`src/rtl/mips_run_dump_ctrl.sv`:
```
// mips_run_dump_ctrl
//
// Run-control and state-dump unit for the single-cycle MIPS core.
// After a start pulse it clock-enables the CPU until the PC reaches stop_pc
// (when STOP_MODE=1) or the cycle budget runs out. It then streams the final
// PC, every register-file entry and a window of data-memory words to a debug
// host through a valid/ready port.
//
// State table
//   state    | meaning
//   ---------+-----------------------------------------------------------
//   IDLE     | waiting for start after reset, CPU frozen
//   RUN      | CPU stepping, watching for stop_pc and the cycle budget
//   DUMP_PC  | presenting the final PC
//   DUMP_REG | presenting register file entry idx_q
//   DUMP_MEM | presenting data-memory word idx_q (relative to MEM_BASE)
//   DONE     | dump finished, done/timeout held until the next start
//
// Ports
//   clk, rst_n      clock, asynchronous active-low reset
//   start           single-cycle pulse, honoured in IDLE or DONE only
//   stop_pc, pc     halt address and current CPU program counter
//   cpu_run         CPU clock-enable
//   rf_addr/rf_data register-file read port (combinational data)
//   dm_addr/dm_data data-memory read port (byte address, word aligned)
//   dump_*          valid/ready dump stream: kind, index, payload
//   busy, done      activity and completion status
//   timeout         halt caused by the cycle budget while STOP_MODE=1
module mips_run_dump_ctrl #(
    parameter int          DATA_W     = 32,
    parameter int          ADDR_W     = 32,
    parameter int          NUM_REGS   = 32,
    parameter int unsigned MEM_BASE   = 0,
    parameter int          MEM_WORDS  = 2,
    parameter int          MAX_CYCLES = 1024,
    parameter int          STOP_MODE  = 1,
    localparam int         RF_AW      = (NUM_REGS > 1) ? $clog2(NUM_REGS) : 1
) (
    input  logic              clk,
    input  logic              rst_n,
    input  logic              start,
    input  logic [ADDR_W-1:0] stop_pc,
    input  logic [ADDR_W-1:0] pc,
    output logic              cpu_run,
    output logic [RF_AW-1:0]  rf_addr,
    input  logic [DATA_W-1:0] rf_data,
    output logic [ADDR_W-1:0] dm_addr,
    input  logic [DATA_W-1:0] dm_data,
    output logic              dump_valid,
    input  logic              dump_ready,
    output logic [1:0]        dump_kind,
    output logic [15:0]       dump_index,
    output logic [DATA_W-1:0] dump_data,
    output logic              busy,
    output logic              done,
    output logic              timeout
);

    localparam int              CNT_W    = $clog2(MAX_CYCLES + 1);
    localparam logic [CNT_W-1:0] CNT_LAST = CNT_W'(MAX_CYCLES - 1);
    localparam logic [15:0]     REG_LAST = 16'(NUM_REGS - 1);
    localparam logic [15:0]     MEM_LAST = (MEM_WORDS > 0) ? 16'(MEM_WORDS - 1) : 16'd0;

    localparam logic [1:0] KIND_PC  = 2'd0;
    localparam logic [1:0] KIND_REG = 2'd1;
    localparam logic [1:0] KIND_MEM = 2'd2;

    typedef enum logic [2:0] {
        IDLE,
        RUN,
        DUMP_PC,
        DUMP_REG,
        DUMP_MEM,
        DONE
    } state_t;

    state_t           state_q, state_d;
    logic [CNT_W-1:0] cnt_q, cnt_d;
    logic [15:0]      idx_q, idx_d;
    logic             timeout_q, timeout_d;
    logic             pc_hit;

    // The stop compare is combinational so the instruction at stop_pc is
    // never clocked in.
    assign pc_hit = (STOP_MODE == 1) && (pc == stop_pc);

    always_ff @(posedge clk or negedge rst_n) begin
        if (!rst_n) begin
            state_q   <= IDLE;
            cnt_q     <= '0;
            idx_q     <= '0;
            timeout_q <= 1'b0;
        end else begin
            state_q   <= state_d;
            cnt_q     <= cnt_d;
            idx_q     <= idx_d;
            timeout_q <= timeout_d;
        end
    end

    always_comb begin
        state_d    = state_q;
        cnt_d      = cnt_q;
        idx_d      = idx_q;
        timeout_d  = timeout_q;
        cpu_run    = 1'b0;
        rf_addr    = '0;
        dm_addr    = '0;
        dump_valid = 1'b0;
        dump_kind  = KIND_PC;
        dump_index = '0;
        dump_data  = '0;

        case (state_q)
            IDLE, DONE: begin
                if (start) begin
                    state_d   = RUN;
                    cnt_d     = '0;
                    idx_d     = '0;
                    timeout_d = 1'b0;
                end
            end

            RUN: begin
                cpu_run = !pc_hit;
                if (pc_hit) begin
                    // PC match wins over a budget expiring in the same cycle.
                    state_d   = DUMP_PC;
                    idx_d     = '0;
                    timeout_d = 1'b0;
                end else begin
                    cnt_d = cnt_q + CNT_W'(1);
                    if (cnt_q == CNT_LAST) begin
                        // This last step still executes on the same edge.
                        state_d   = DUMP_PC;
                        idx_d     = '0;
                        timeout_d = (STOP_MODE == 1);
                    end
                end
            end

            DUMP_PC: begin
                dump_valid = 1'b1;
                dump_kind  = KIND_PC;
                // CPU is frozen here, so pc is stable for the whole stall.
                dump_data  = DATA_W'(pc);
                if (dump_ready) begin
                    state_d = DUMP_REG;
                    idx_d   = '0;
                end
            end

            DUMP_REG: begin
                dump_valid = 1'b1;
                dump_kind  = KIND_REG;
                dump_index = idx_q;
                rf_addr    = RF_AW'(idx_q);
                dump_data  = rf_data;
                if (dump_ready) begin
                    if (idx_q == REG_LAST) begin
                        idx_d   = '0;
                        state_d = (MEM_WORDS == 0) ? DONE : DUMP_MEM;
                    end else begin
                        idx_d = idx_q + 16'd1;
                    end
                end
            end

            DUMP_MEM: begin
                dump_valid = 1'b1;
                dump_kind  = KIND_MEM;
                dump_index = idx_q;
                dm_addr    = ADDR_W'(MEM_BASE) + ADDR_W'({idx_q, 2'b00});
                dump_data  = dm_data;
                if (dump_ready) begin
                    if (idx_q == MEM_LAST) begin
                        idx_d   = '0;
                        state_d = DONE;
                    end else begin
                        idx_d = idx_q + 16'd1;
                    end
                end
            end

            default: begin
                state_d = IDLE;
            end
        endcase
    end

    assign busy    = (state_q != IDLE) && (state_q != DONE);
    assign done    = (state_q == DONE);
    assign timeout = timeout_q;

endmodule

```
`config.mk`:
```
export PLATFORM = asap7
export DESIGN_NAME = mips_run_dump_ctrl
export DESIGN_NICKNAME = d
export VERILOG_FILES = /design/src/rtl/mips_run_dump_ctrl.sv
export SDC_FILE = /design/constraint.sdc
export NUM_CORES = 1
export LEC_CHECK = 0
export BUFFER_PORTS_ARGS = -buffer_cell BUFx2_ASAP7_75t_R
export CORE_AREA = 2 2 12.2 12.4
export CORNER = BC
export DETAILED_ROUTE_END_ITERATION = 16
export DIE_AREA = 0 0 14.2 14.4
export GPL_ROUTABILITY_DRIVEN = 0
export HOLD_SLACK_MARGIN = 3.0
export PLACE_DENSITY = 0.95
export SETUP_SLACK_MARGIN = 10.0
export SYNTH_ARGS = -nofsm -noshare
export SYNTH_HDL_FRONTEND = slang
export SYNTH_SLANG_ARGS = --single-unit
```
`constraint.sdc`:
```
# times in ps, capacitances in fF
create_clock -name clk -period 650 [get_ports clk]
set_clock_uncertainty 10 [all_clocks]
set_input_delay 65 -clock clk [delete_from_list [all_inputs] [get_ports clk]]
set_output_delay 65 -clock clk [all_outputs]
set_load 2 [all_outputs]
```
==> reports/qor.txt, run 1 <==
Die W: 14.2 um
Final Critical Period: 480 ps
Hold crit path type: in -> async
Largest family of logic cells by synthesized area: simple AND/OR/NAND/NOR gates
WL M2: 441 um
Routed vias: 5044
Max_slew headroom: 28.4%
Total core area: 101 sq um
Filler cells: 505
Most frequent cell after synthesis: AND2x2
CTS tree: built
CP Capture Type: output port
First-pass GRT wire length: 2590 um
Die Height: 14.4 um
Post-cts gate resize count: 0
Clock transition at path regs: 22 ps
DR pass1 iterations: 4
Fraction of layout cells with a size suffix above 1: 52.3%
Fin Setup TNS: 0 ps
Post-synth top area cell: DFFASRHQNx1
VDD IR max: 3.22 mV
Initial Util: 50.6%
Family with the most delay on the worst path: buffers and inverters
Multi-input gate area: 33.8 sq um
Post-synth top area share: 23.0%
CTS H-tree lvls: 2
Status: finished clean
Die ar.: 204 sq um
Sequential Area: 11.8 sq um
WL final: 1740 um
Global route total overflow: 0
Post-route antenna net violation count: 0
Cell mode on critical path: INVx1
Req. time, crit path: 575 ps
Warnings from Yosys: 1
Port bufs: 207
Pin count of the biggest net entering global routing: 51
Post-Place Setup Slack: 221 ps
Cell Area, Synth: 51.1 sq um
Yosys cell types: 31
XOR/XNOR Fraction of Synth Area: 10.4%
Compound-gate portion of the synthesized area: 27.4%
CP Class: reg -> out
Critical Path AT: 405 ps
Maximum fanout along the worst path: 50
Total Routing Usage GR: 9.92%
WP buf/inv: 3
Worst-Skew Late Latency: 39 ps
Synth cell count leaders: 65 x AND2x2, 56 x AO21x1, 41 x BUFx2, 36 x INVx1, 35 x AO32x1
Setup bufs post-CTS: 0
Adder-cell share of the synthesized area: 0%
Layout Nets: 785
Setup Viol. Count Final: 0
DP HPWL: 1490 um
Max incr delay on CP: 93 ps
CTS Buffer Depth: 2
Seq cells post-synth: 31
Slowest-stage cell, CP: INVx1
Cells along the critical path: INVx1 > OR3x1 > INVx1 > AO32x1 > BUFx2
TritonCTS Sinks: 31
Top Ports: 224
P&R area growth vs syn: 32.4%
Mean Syn Cell Area: 0.116 sq um
TritonCTS buffer count: 5
Worst slew pin tran: 229 ps
Drt drc: 0
P per Cell Area: 9150 nW/um^2
CTS Hold Bufs: 0
Root buf cell: BUFx2
WL M4: 433 um
Max_cap viols: 0
Async set-reset flop share out of synthesis: 100%
Average routed wire per standard cell: 2.39 um
Top area cells in the synthesized netlist: DFFASRHQNx1 23%, AND2x2 11%, XOR2x2 10%
Leakage: 40.0 nW
RSZ-0062 raised after global routing: false
Seq/Total Area, Yosys: 23.0%
CP startpoint kind: flip-flop
DR vias/cell: 6.93
Synth Flop Type: DFFASRHQNx1
Final hold viol count: 0
M3 wire length: 776 um
Row count: 37
Fin crit share: 73.8%
Final Max Tran Viols: 0
Ant. Diodes: 0
Simple-gate share of the synthesized area: 28.4%
Vias in the first global route: 4866
Final setup margin: 170 ps
Achievable Freq: 2080 MHz
Design Power: 0.000618 W
DRT iter0 DRCs: 126
Cells after Synth: 441
==> worst paths after layout <==
check	start	endpoint	slack, ps	depth (start not counted)
worst max register to register	state_q[2]	state_q[0]	259	6
min in group clk	cnt_q[2]	cnt_q[2]	31	1
worst max-delay path	state_q[1]	dump_data[30]	170	5
worst min-delay path	rst_n	cnt_q[1]	31	1
worst min register to register	cnt_q[2]	cnt_q[2]	31	1
max in group asynchronous	rst_n	idx_q[12]	578	1
==> layout make-up <==
type	count	area share [%]
sequential	31	17.4
inverter	37	2.42
clock buffer	8	1.57
tap	74	3.19
tie	47	3.04
timing repair buffer	208	22.4
multi-input combinational	323	49.9
==> power breakdown <==
| group | leakage (nW) | switching (W) | internal, W |
|---|---|---|---|
| Combinational | 35.9 | 0.000225 | 0.000216 |
| Sequential | 3.17 | 0.0000424 | 0.0000672 |
| Clock | 0.902 | 0.0000262 | 0.0000413 |
==> metrics by stage <==
stage	util, %	hold slack, ps	cell area [sq um]	std cells
6_report	67.0	30.7	67.6	728
5_1_grt	67.0	30.8	67.6	728
3_3_place_gp	66.0	29.8	66.5	720
2_1_floorplan	-	28.9	53.0	486
4_1_cts	67.0	30.8	67.6	728
3_5_place_dp	66.0	30.5	66.5	720
==> registers in the layout (all words and copies together), names as in the netlist <==
signal   count
cnt_q       11
idx_q       16
state_q      3
timeout      1
==> placed cells by master (no fill, tap or decap), drive strengths merged <==
cell       instances
BUF              216
OR4               14
DFFASRHQN         31
INV               37
OA21              13
AOI21              5
OR2               11
NOR2              16
XOR2              32
AO32              35
OR3               13
AO21              56
AND2              65
OR5                6
NOR3               1
AND4               3
XNOR2              1
AND3              10
AOI211             2
OAI21             14
TIEHI             31
AND5               4
OA211              1
NAND2             14
TIELO             16
OAI22              5
AO22               2
==> metal layers <==
metal,share of wire (%),GRT usage (%)
M7,0,0
M2,25,15.3
M3,45,18.9
M6,0,0
M5,5.2,3.07
M4,25,12.1
==> worst register-to-register path, stage by stage (launching register included) <==
cell	delay (ps)
DFFASRHQNx1	117
INVx1	49
OR3x1	53
OAI22x1	69
AOI211x1	44
AND3x1	25
AOI211x1	11
==> cell families after synthesis <==
kind of cell,count (synthesis)
buf+inv,85
compound gates,133
simple gates,157
other cells,2
xor+xnor,33
flops,31
(Power assumes the default switching activity.)
==> inputs of run 2 (changes only) <==
--- a/config.mk
+++ b/config.mk
@@ -6,13 +6,13 @@
 export NUM_CORES = 1
 export LEC_CHECK = 0
 export BUFFER_PORTS_ARGS = -buffer_cell BUFx2_ASAP7_75t_R
-export CORE_AREA = 2 2 12.2 12.4
+export CORE_AREA = 2 2 12.6 12.8
 export CORNER = BC
 export DETAILED_ROUTE_END_ITERATION = 16
-export DIE_AREA = 0 0 14.2 14.4
+export DIE_AREA = 0 0 14.6 14.8
 export GPL_ROUTABILITY_DRIVEN = 0
 export HOLD_SLACK_MARGIN = 3.0
-export PLACE_DENSITY = 0.95
+export PLACE_DENSITY = 0.92
 export SETUP_SLACK_MARGIN = 10.0
 export SYNTH_ARGS = -nofsm -noshare
 export SYNTH_HDL_FRONTEND = slang
==> constraint.sdc (replaced) <==
# times in ps, capacitances in fF
create_clock -name clk -period 455 [get_ports clk]
set_clock_uncertainty 10 [all_clocks]
set_input_delay 45.5 -clock clk [delete_from_list [all_inputs] [get_ports clk]]
set_output_delay 45.5 -clock clk [all_outputs]
set_load 2 [all_outputs]
==> run 2 against run 1 <==
  * Register-to-register slack got worse by 130 ps
  * Die area rose by 5.7%
  * First-iteration DRC count rose by 13%
  * Critical path type unchanged
==> reports/qor.txt, run 2 (synthesis results as in run 1) <==
RSZ-0062 raised after global routing: false
Top Ports: 224 (unchanged)
CTS Buffer Depth: 2 (unchanged)
Worst reg2reg path depth: 8 (+2)
Pin count of the biggest net entering global routing: 41 (-20%)
RR Endpoint: state_q[0]
Most frequent cells in the layout: 213 x BUFx2, 65 x AND2x2, 56 x AO21x1, 36 x INVx1, 35 x AO32x1
RR Startpoint: state_q[0]
WL final: 1770 um (+1.8%)
Most common cell after layout, fill and taps aside: BUFx2
Worst-Skew Late Latency: 38 ps (about the same)
Reg2reg setup slack: 131 ps (-127 ps)
Share of power burned in the clock network: 6.1% (-4.8 points)
VDD IR max: 4.27 mV (+32%)
Max_slew headroom: 64.1% (+36 points)
Max_cap viols: 0 (unchanged)
Setup Viol. Count Final: 0 (unchanged)
Req. time, crit path: 400 ps (-175 ps)
DR pass1 iterations: 4 (unchanged)
CP startpoint kind: flip-flop
CP Class: reg -> out
CTS tree: built
Post-route antenna net violation count: 0 (unchanged)
Total core area: 111 sq um (+9.9%)
DR vias/cell: 6.97 (+0.64%)
DRT iter0 DRCs: 143 (+13%)
Drt drc: 0 (unchanged)
CTS H-tree lvls: 2 (unchanged)
DP HPWL: 1510 um (+1.5%)
Final Critical Period: 403 ps
First-pass GRT wire length: 2630 um (+1.5%)
Root buf cell: BUFx2
Status: finished clean
Cells along the critical path: BUFx3 > INVx1 > BUFx3 > OR3x1 > INVx1 > BUFx3 > AND2x2 > OR2x2 > BUFx2
Critical Path AT: 348 ps (-57 ps)
CTS Hold Bufs: 0 (unchanged)
Maximum fanout along the worst path: 38 (-24%)
Die W: 14.6 um (+2.8%)
Leakage: 39.6 nW (-0.91%)
Sw power: 0.000418 W (+42%)
Leading registers by flop count: idx_q x16, cnt_q x11, state_q x3
Final Max Tran Viols: 0 (unchanged)
Register with the most flip-flops: idx_q
P&R area growth vs syn: 32.1%
TritonCTS Sinks: 31 (unchanged)
Fraction of layout cells with a size suffix above 1: 52.4% (+0.15 points)
Die Height: 14.8 um (+2.8%)
Internal power: 0.000417 W (+29%)
Post-cts gate resize count: 0 (unchanged)
Initial Util: 46.1% (-4.6 points)
Fin Setup TNS: 0 ps (unchanged)
Max reg flops: 16 (unchanged)
Hold Slack: 9.32 ps (-21.4 ps)
Slowest-stage cell, CP: INVx1
Cell mode on critical path: BUFx3
Switching part of the total: 50.1% (+2.5 points)
P per Cell Area: 12400 nW/um^2 (+35%)
TritonCTS buffer count: 5 (unchanged)
Comb power frac: 79.1% (+7.8 points)
Row count: 39 (+5.4%)
# placed instances: 728 (+1.1%)
Layout Nets: 789 (+0.51%)
Max incr delay on CP: 44 ps (-49 ps)
Design Power: 0.000836 W (+35%)
Worst slew pin tran: 115 ps (-114 ps)
Post-route insts no fill: 734 (+0.82%)
Achievable Freq: 2480 MHz
Clock transition at path regs: 20 ps (-2 ps)
Vias in the first global route: 4958 (+1.9%)
Total Routing Usage GR: 9.62% (-0.30 points)
Fin crit share: 88.6%
Average routed wire per standard cell: 2.42 um (+1.0%)
Setup bufs post-CTS: 0 (unchanged)
Ant. Diodes: 0 (unchanged)
Port bufs: 207 (unchanged)
Routed vias: 5118 (+1.5%)
CP Capture Type: output port
Sequential power share: 14.8% (-2.9 points)
Hold crit path type: in -> async
Final hold viol count: 0 (unchanged)
Global route total overflow: 0 (unchanged)
Die ar.: 216 sq um (+5.7%)
==> run 2: area by class of cell <==
cell class / instances / area [sq um]
clock buffer: 6 / 0.437
tie: 47 / 2.06
fill: 594 / 43.4
timing repair buffer: 212 / 15.5
tap: 78 / 2.27
multi-input combinational: 323 / 33.8
inverter: 37 / 1.63
sequential: 31 / 11.8
==> run 2: how the worst max path moves through the flow <==
stage | from | endpoint | slack (ps) | depth (start not counted)
2_1_floorplan | cnt_q[1] | idx_q[4] | 192 | 10
3_3_place_gp | state_q[0] | dump_index[4] | 105 | 9
3_5_place_dp | state_q[0] | dump_index[4] | 97 | 9
4_1_cts | state_q[0] | dump_index[4] | 54 | 9
5_1_grt | state_q[0] | dump_index[4] | 35 | 9
6_report | state_q[0] | dump_index[4] | 52 | 9
==> run 2: stage by stage <==
step | util, % | cell area (sq um) | worst slack (ps)
floorplan | - | 53.0 | 192
global placement | 60.4 | 67.0 | 105
detailed placement | 60.4 | 67.0 | 97.2
CTS | 60.8 | 67.4 | 54.2
global route | 60.8 | 67.4 | 34.7
finish | 60.8 | 67.4 | 51.9
==> run 2: critical path: cells and delay by family, from the launching register on <==
kind	cells	cell delay, ps
buf+inv	6	177
simple gates	3	76
flops	1	41
==> run 2: metal layers <==
metal / global-route usage [%] / wire (um) / vias to the layer above
M7: 0 / 0 / -
M6: 0 / 0 / 0
M5: 3.01 / 111 / 2
M4: 10.9 / 428 / 111
M3: 19.0 / 784 / 560
M2: 14.7 / 450 / 2527
M1: - / - / 1918
==> run 2: power groups by stage <==
stage           clock, W  combinational, W  sequential (W)
4_1_cts        0.0000507          0.000659        0.000123
3_5_place_dp           0          0.000657        0.000125
6_report       0.0000509          0.000661        0.000124
5_1_grt        0.0000547          0.000688        0.000125
3_3_place_gp           0          0.000646        0.000125
2_1_floorplan          0          0.000567        0.000117
==> inputs of run 3 (changes only) <==
--- a/config.mk
+++ b/config.mk
@@ -5,14 +5,15 @@
 export SDC_FILE = /design/constraint.sdc
 export NUM_CORES = 1
 export LEC_CHECK = 0
+export ABC_AREA = 1
 export BUFFER_PORTS_ARGS = -buffer_cell BUFx2_ASAP7_75t_R
-export CORE_AREA = 2 2 12.6 12.8
+export CORE_AREA = 2 2 13.5 13.7
 export CORNER = BC
 export DETAILED_ROUTE_END_ITERATION = 16
-export DIE_AREA = 0 0 14.6 14.8
+export DIE_AREA = 0 0 15.5 15.7
 export GPL_ROUTABILITY_DRIVEN = 0
 export HOLD_SLACK_MARGIN = 3.0
-export PLACE_DENSITY = 0.92
+export PLACE_DENSITY = 0.93
 export SETUP_SLACK_MARGIN = 10.0
 export SYNTH_ARGS = -nofsm -noshare
 export SYNTH_HDL_FRONTEND = slang
==> run 3 against run 2 <==
  * First-iteration DRC count shrank 11%
  * Setup slack gained 63 ps
  * Global-route usage shrank 0.72 points
  * Sequential power shrank 16%
  * Wire length grew 3.7%
  * Flip-flop and latch count is the same
  * Utilization grew 2.2 points
  * Synthesized area grew 26%
  * Cell count grew 12%
  * Register-to-register slack lost 17 ps
  * Largest power group unchanged
==> reports/qor.txt, run 3 <==
VDD IR max: 3.62 mV (-15%)
Root buf cell: BUFx4
XOR/XNOR Fraction of Synth Area: 12.7% (+2.3 points)
Layout Nets: 871 (+10%)
Row count: 42 (+7.7%)
DRT iter0 DRCs: 127 (-11%)
Leakage: 48.4 nW (+22%)
TritonCTS buffer count: 5 (unchanged)
Post-synth top area share: 18.2% (-4.8 points)
Fin crit share: 74.7% (-14 points)
Critical Path AT: 358 ps (+10 ps)
TritonCTS Sinks: 31 (unchanged)
Sequential Area: 11.8 sq um (unchanged)
Yosys cell types: 35 (+13%)
DR pass1 iterations: 4 (unchanged)
Die Height: 15.7 um (+6.1%)
CP Class: reg -> reg
Comb power frac: 75.6% (-3.5 points)
Compound-gate portion of the synthesized area: 17.4% (-10 points)
Max reg flops: 16 (unchanged)
First-pass GRT wire length: 2760 um (+5.2%)
Share of power burned in the clock network: 10.9% (+4.8 points)
Register with the most flip-flops: idx_q
Setup Viol. Count Final: 0 (unchanged)
Fin Setup TNS: 0 ps (unchanged)
Final hold viol count: 0 (unchanged)
Maximum fanout along the worst path: 51 (+34%)
DR vias/cell: 6.42 (-7.9%)
Initial Util: 49.7% (+3.6 points)
Sw power: 0.000435 W (+4.0%)
Post-synth top area cell: DFFASRHQNx1
Ant. Diodes: 0 (unchanged)
CTS Hold Bufs: 0 (unchanged)
WL M2: 519 um (+15%)
Most common cell after layout, fill and taps aside: BUFx2
Post-cts gate resize count: 0 (unchanged)
Synth Flop Type: DFFASRHQNx1
WL final: 1840 um (+3.7%)
Port bufs: 207 (unchanged)
Simple-gate share of the synthesized area: 42.3% (+14 points)
Max_slew headroom: 53.5% (-11 points)
Achievable Freq: 2940 MHz (+19%)
Post-route antenna net violation count: 0 (unchanged)
CP startpoint kind: flip-flop
Largest family of logic cells by synthesized area: simple AND/OR/NAND/NOR gates
Worst-Skew Late Latency: 41 ps (+4 ps)
Die ar.: 243 sq um (+13%)
DP HPWL: 1600 um (+5.9%)
Cells after Synth: 515 (+17%)
Total core area: 130 sq um (+17%)
Drt drc: 0 (unchanged)
Routed vias: 5289 (+3.3%)
Final Max Tran Viols: 0 (unchanged)
Final setup margin: 115 ps (+63.0 ps)
Adder-cell share of the synthesized area: 0% (unchanged)
M3 wire length: 752 um (-4.1%)
CTS Buffer Depth: 2 (unchanged)
Clock transition at path regs: 17 ps (-4 ps)
Total Routing Usage GR: 8.90% (-0.72 points)
Internal power: 0.000340 W (-19%)
Leading registers by flop count: idx_q x16, cnt_q x11, state_q x3
Status: finished clean
Worst slew pin tran: 149 ps (+33.8 ps)
Warnings from Yosys: 1 (unchanged)
Final Critical Period: 340 ps (-63.0 ps)
Seq cells post-synth: 31 (unchanged)
Mean Syn Cell Area: 0.125 sq um (+8.2%)
Hold crit path type: in -> async
Top area cells in the synthesized netlist: DFFASRHQNx1 18%, NOR2x1 8.9%, XNOR2x2 8.2%
WL M4: 473 um (+11%)
RSZ-0062 raised after global routing: false
Most frequent cells in the layout: 208 x BUFx2, 66 x NOR2x1, 60 x AND2x2, 57 x NAND2x1, 45 x INVx1
Post-Place Setup Slack: 120 ps (+22.6 ps)
Vias in the first global route: 5213 (+5.1%)
P&R area growth vs syn: 26.8%
Most frequent cell after synthesis: NOR2x1
Setup bufs post-CTS: 0 (unchanged)
Sequential power share: 13.5% (-1.3 points)
Max_cap viols: 0 (unchanged)
Seq/Total Area, Yosys: 18.2% (-4.8 points)
Fraction of layout cells with a size suffix above 1: 51.1% (-1.4 points)
Global route total overflow: 0 (unchanged)
CTS tree: built
P per Cell Area: 9470 nW/um^2 (-24%)
Switching part of the total: 56.1% (+6.1 points)
Filler cells: 669 (+13%)
CTS H-tree lvls: 2 (unchanged)
Average routed wire per standard cell: 2.23 um (-7.7%)
Die W: 15.5 um (+6.2%)
Top Ports: 224 (unchanged)
Pin count of the biggest net entering global routing: 52 (+27%)
Async set-reset flop share out of synthesis: 100% (unchanged)
Multi-input gate area: 46.7 sq um (+38%)
Req. time, crit path: 472 ps (+73 ps)
CP Capture Type: flip-flop
Cell Area, Synth: 64.5 sq um (+26%)
Synth cell count leaders: 66 x NOR2x1, 60 x AND2x2, 57 x NAND2x1, 45 x INVx1, 33 x XNOR2x2
-- run 3: power by group through the flow --
stage               logic [W]  registers, W  clock network (W)
global placement     0.000584      0.000106                  0
CTS                  0.000589      0.000104          0.0000853
floorplan            0.000496      0.000104                  0
finish               0.000586      0.000104          0.0000845
global route         0.000612      0.000105          0.0000885
detailed placement   0.000588      0.000106                  0
-- run 3: worst max-delay path: stages (launching register included) --
cell         delay (ps)
DFFASRHQNx1          58
NAND2x1              27
NOR2x2               56
NOR2x2               19
INVx3                10
AOI22x1              14
INVx2                 7
AO21x2               49
INVx6                39
NAND3x1              14
NAND2x2              13
-- run 3: area by class of cell --
cell class,instances,area share [%]
multi-input cells,391,57.1
repair buffers,211,18.9
flip-flops and latches,31,14.4
inverters,52,3.05
well taps,84,2.99
tie cells,47,2.51
clock buffers,8,1.14
-- run 3: cells by family (layout without fill, tap and decap cells) --
logic type      after synthesis  count (layout)
flops                        31              31
other cells                   2              47
xor+xnor                     51              51
simple gates                252             252
compound gates               88              88
buf+inv                      91             271
-- run 3: layer usage --
metal  track usage, %  vias to the layer above  part of all wire [%]
M1                  -                     2049                     -
M2               14.9                     2633                    28
M3               15.8                      515                    41
M4               10.6                       92                    26
M5               2.94                        0                   5.1
M6                  0                        0                     0
M7                  0                        -                     0
-- run 3: path summary, 6_finish.rpt --
check                            from         to  slack (ps)  cells past startpoint
max                        state_q[1]  idx_q[10]         115                     10
min                             rst_n   cnt_q[6]          11                      1
max reg2reg                state_q[1]  idx_q[10]         115                     10
min reg2reg                  cnt_q[3]   cnt_q[3]          32                      1
max in group asynchronous       rst_n  idx_q[11]         401                      1
min in group clk             cnt_q[3]   cnt_q[3]          32                      1
-- run 3: stage by stage --
stage               utilization (%)  instances  cell area (sq um)  hold WS (ps)  power (W)
floorplan                         -        560               66.5          18.6   0.000601
global placement               62.3        816               80.9          30.8   0.000690
detailed placement             62.3        816               80.9          30.6   0.000694
CTS                            63.0        824               81.8          12.7   0.000779
global route                   63.0        824               81.8          13.6   0.000806
finish                         63.0        824               81.8          11.3   0.000775
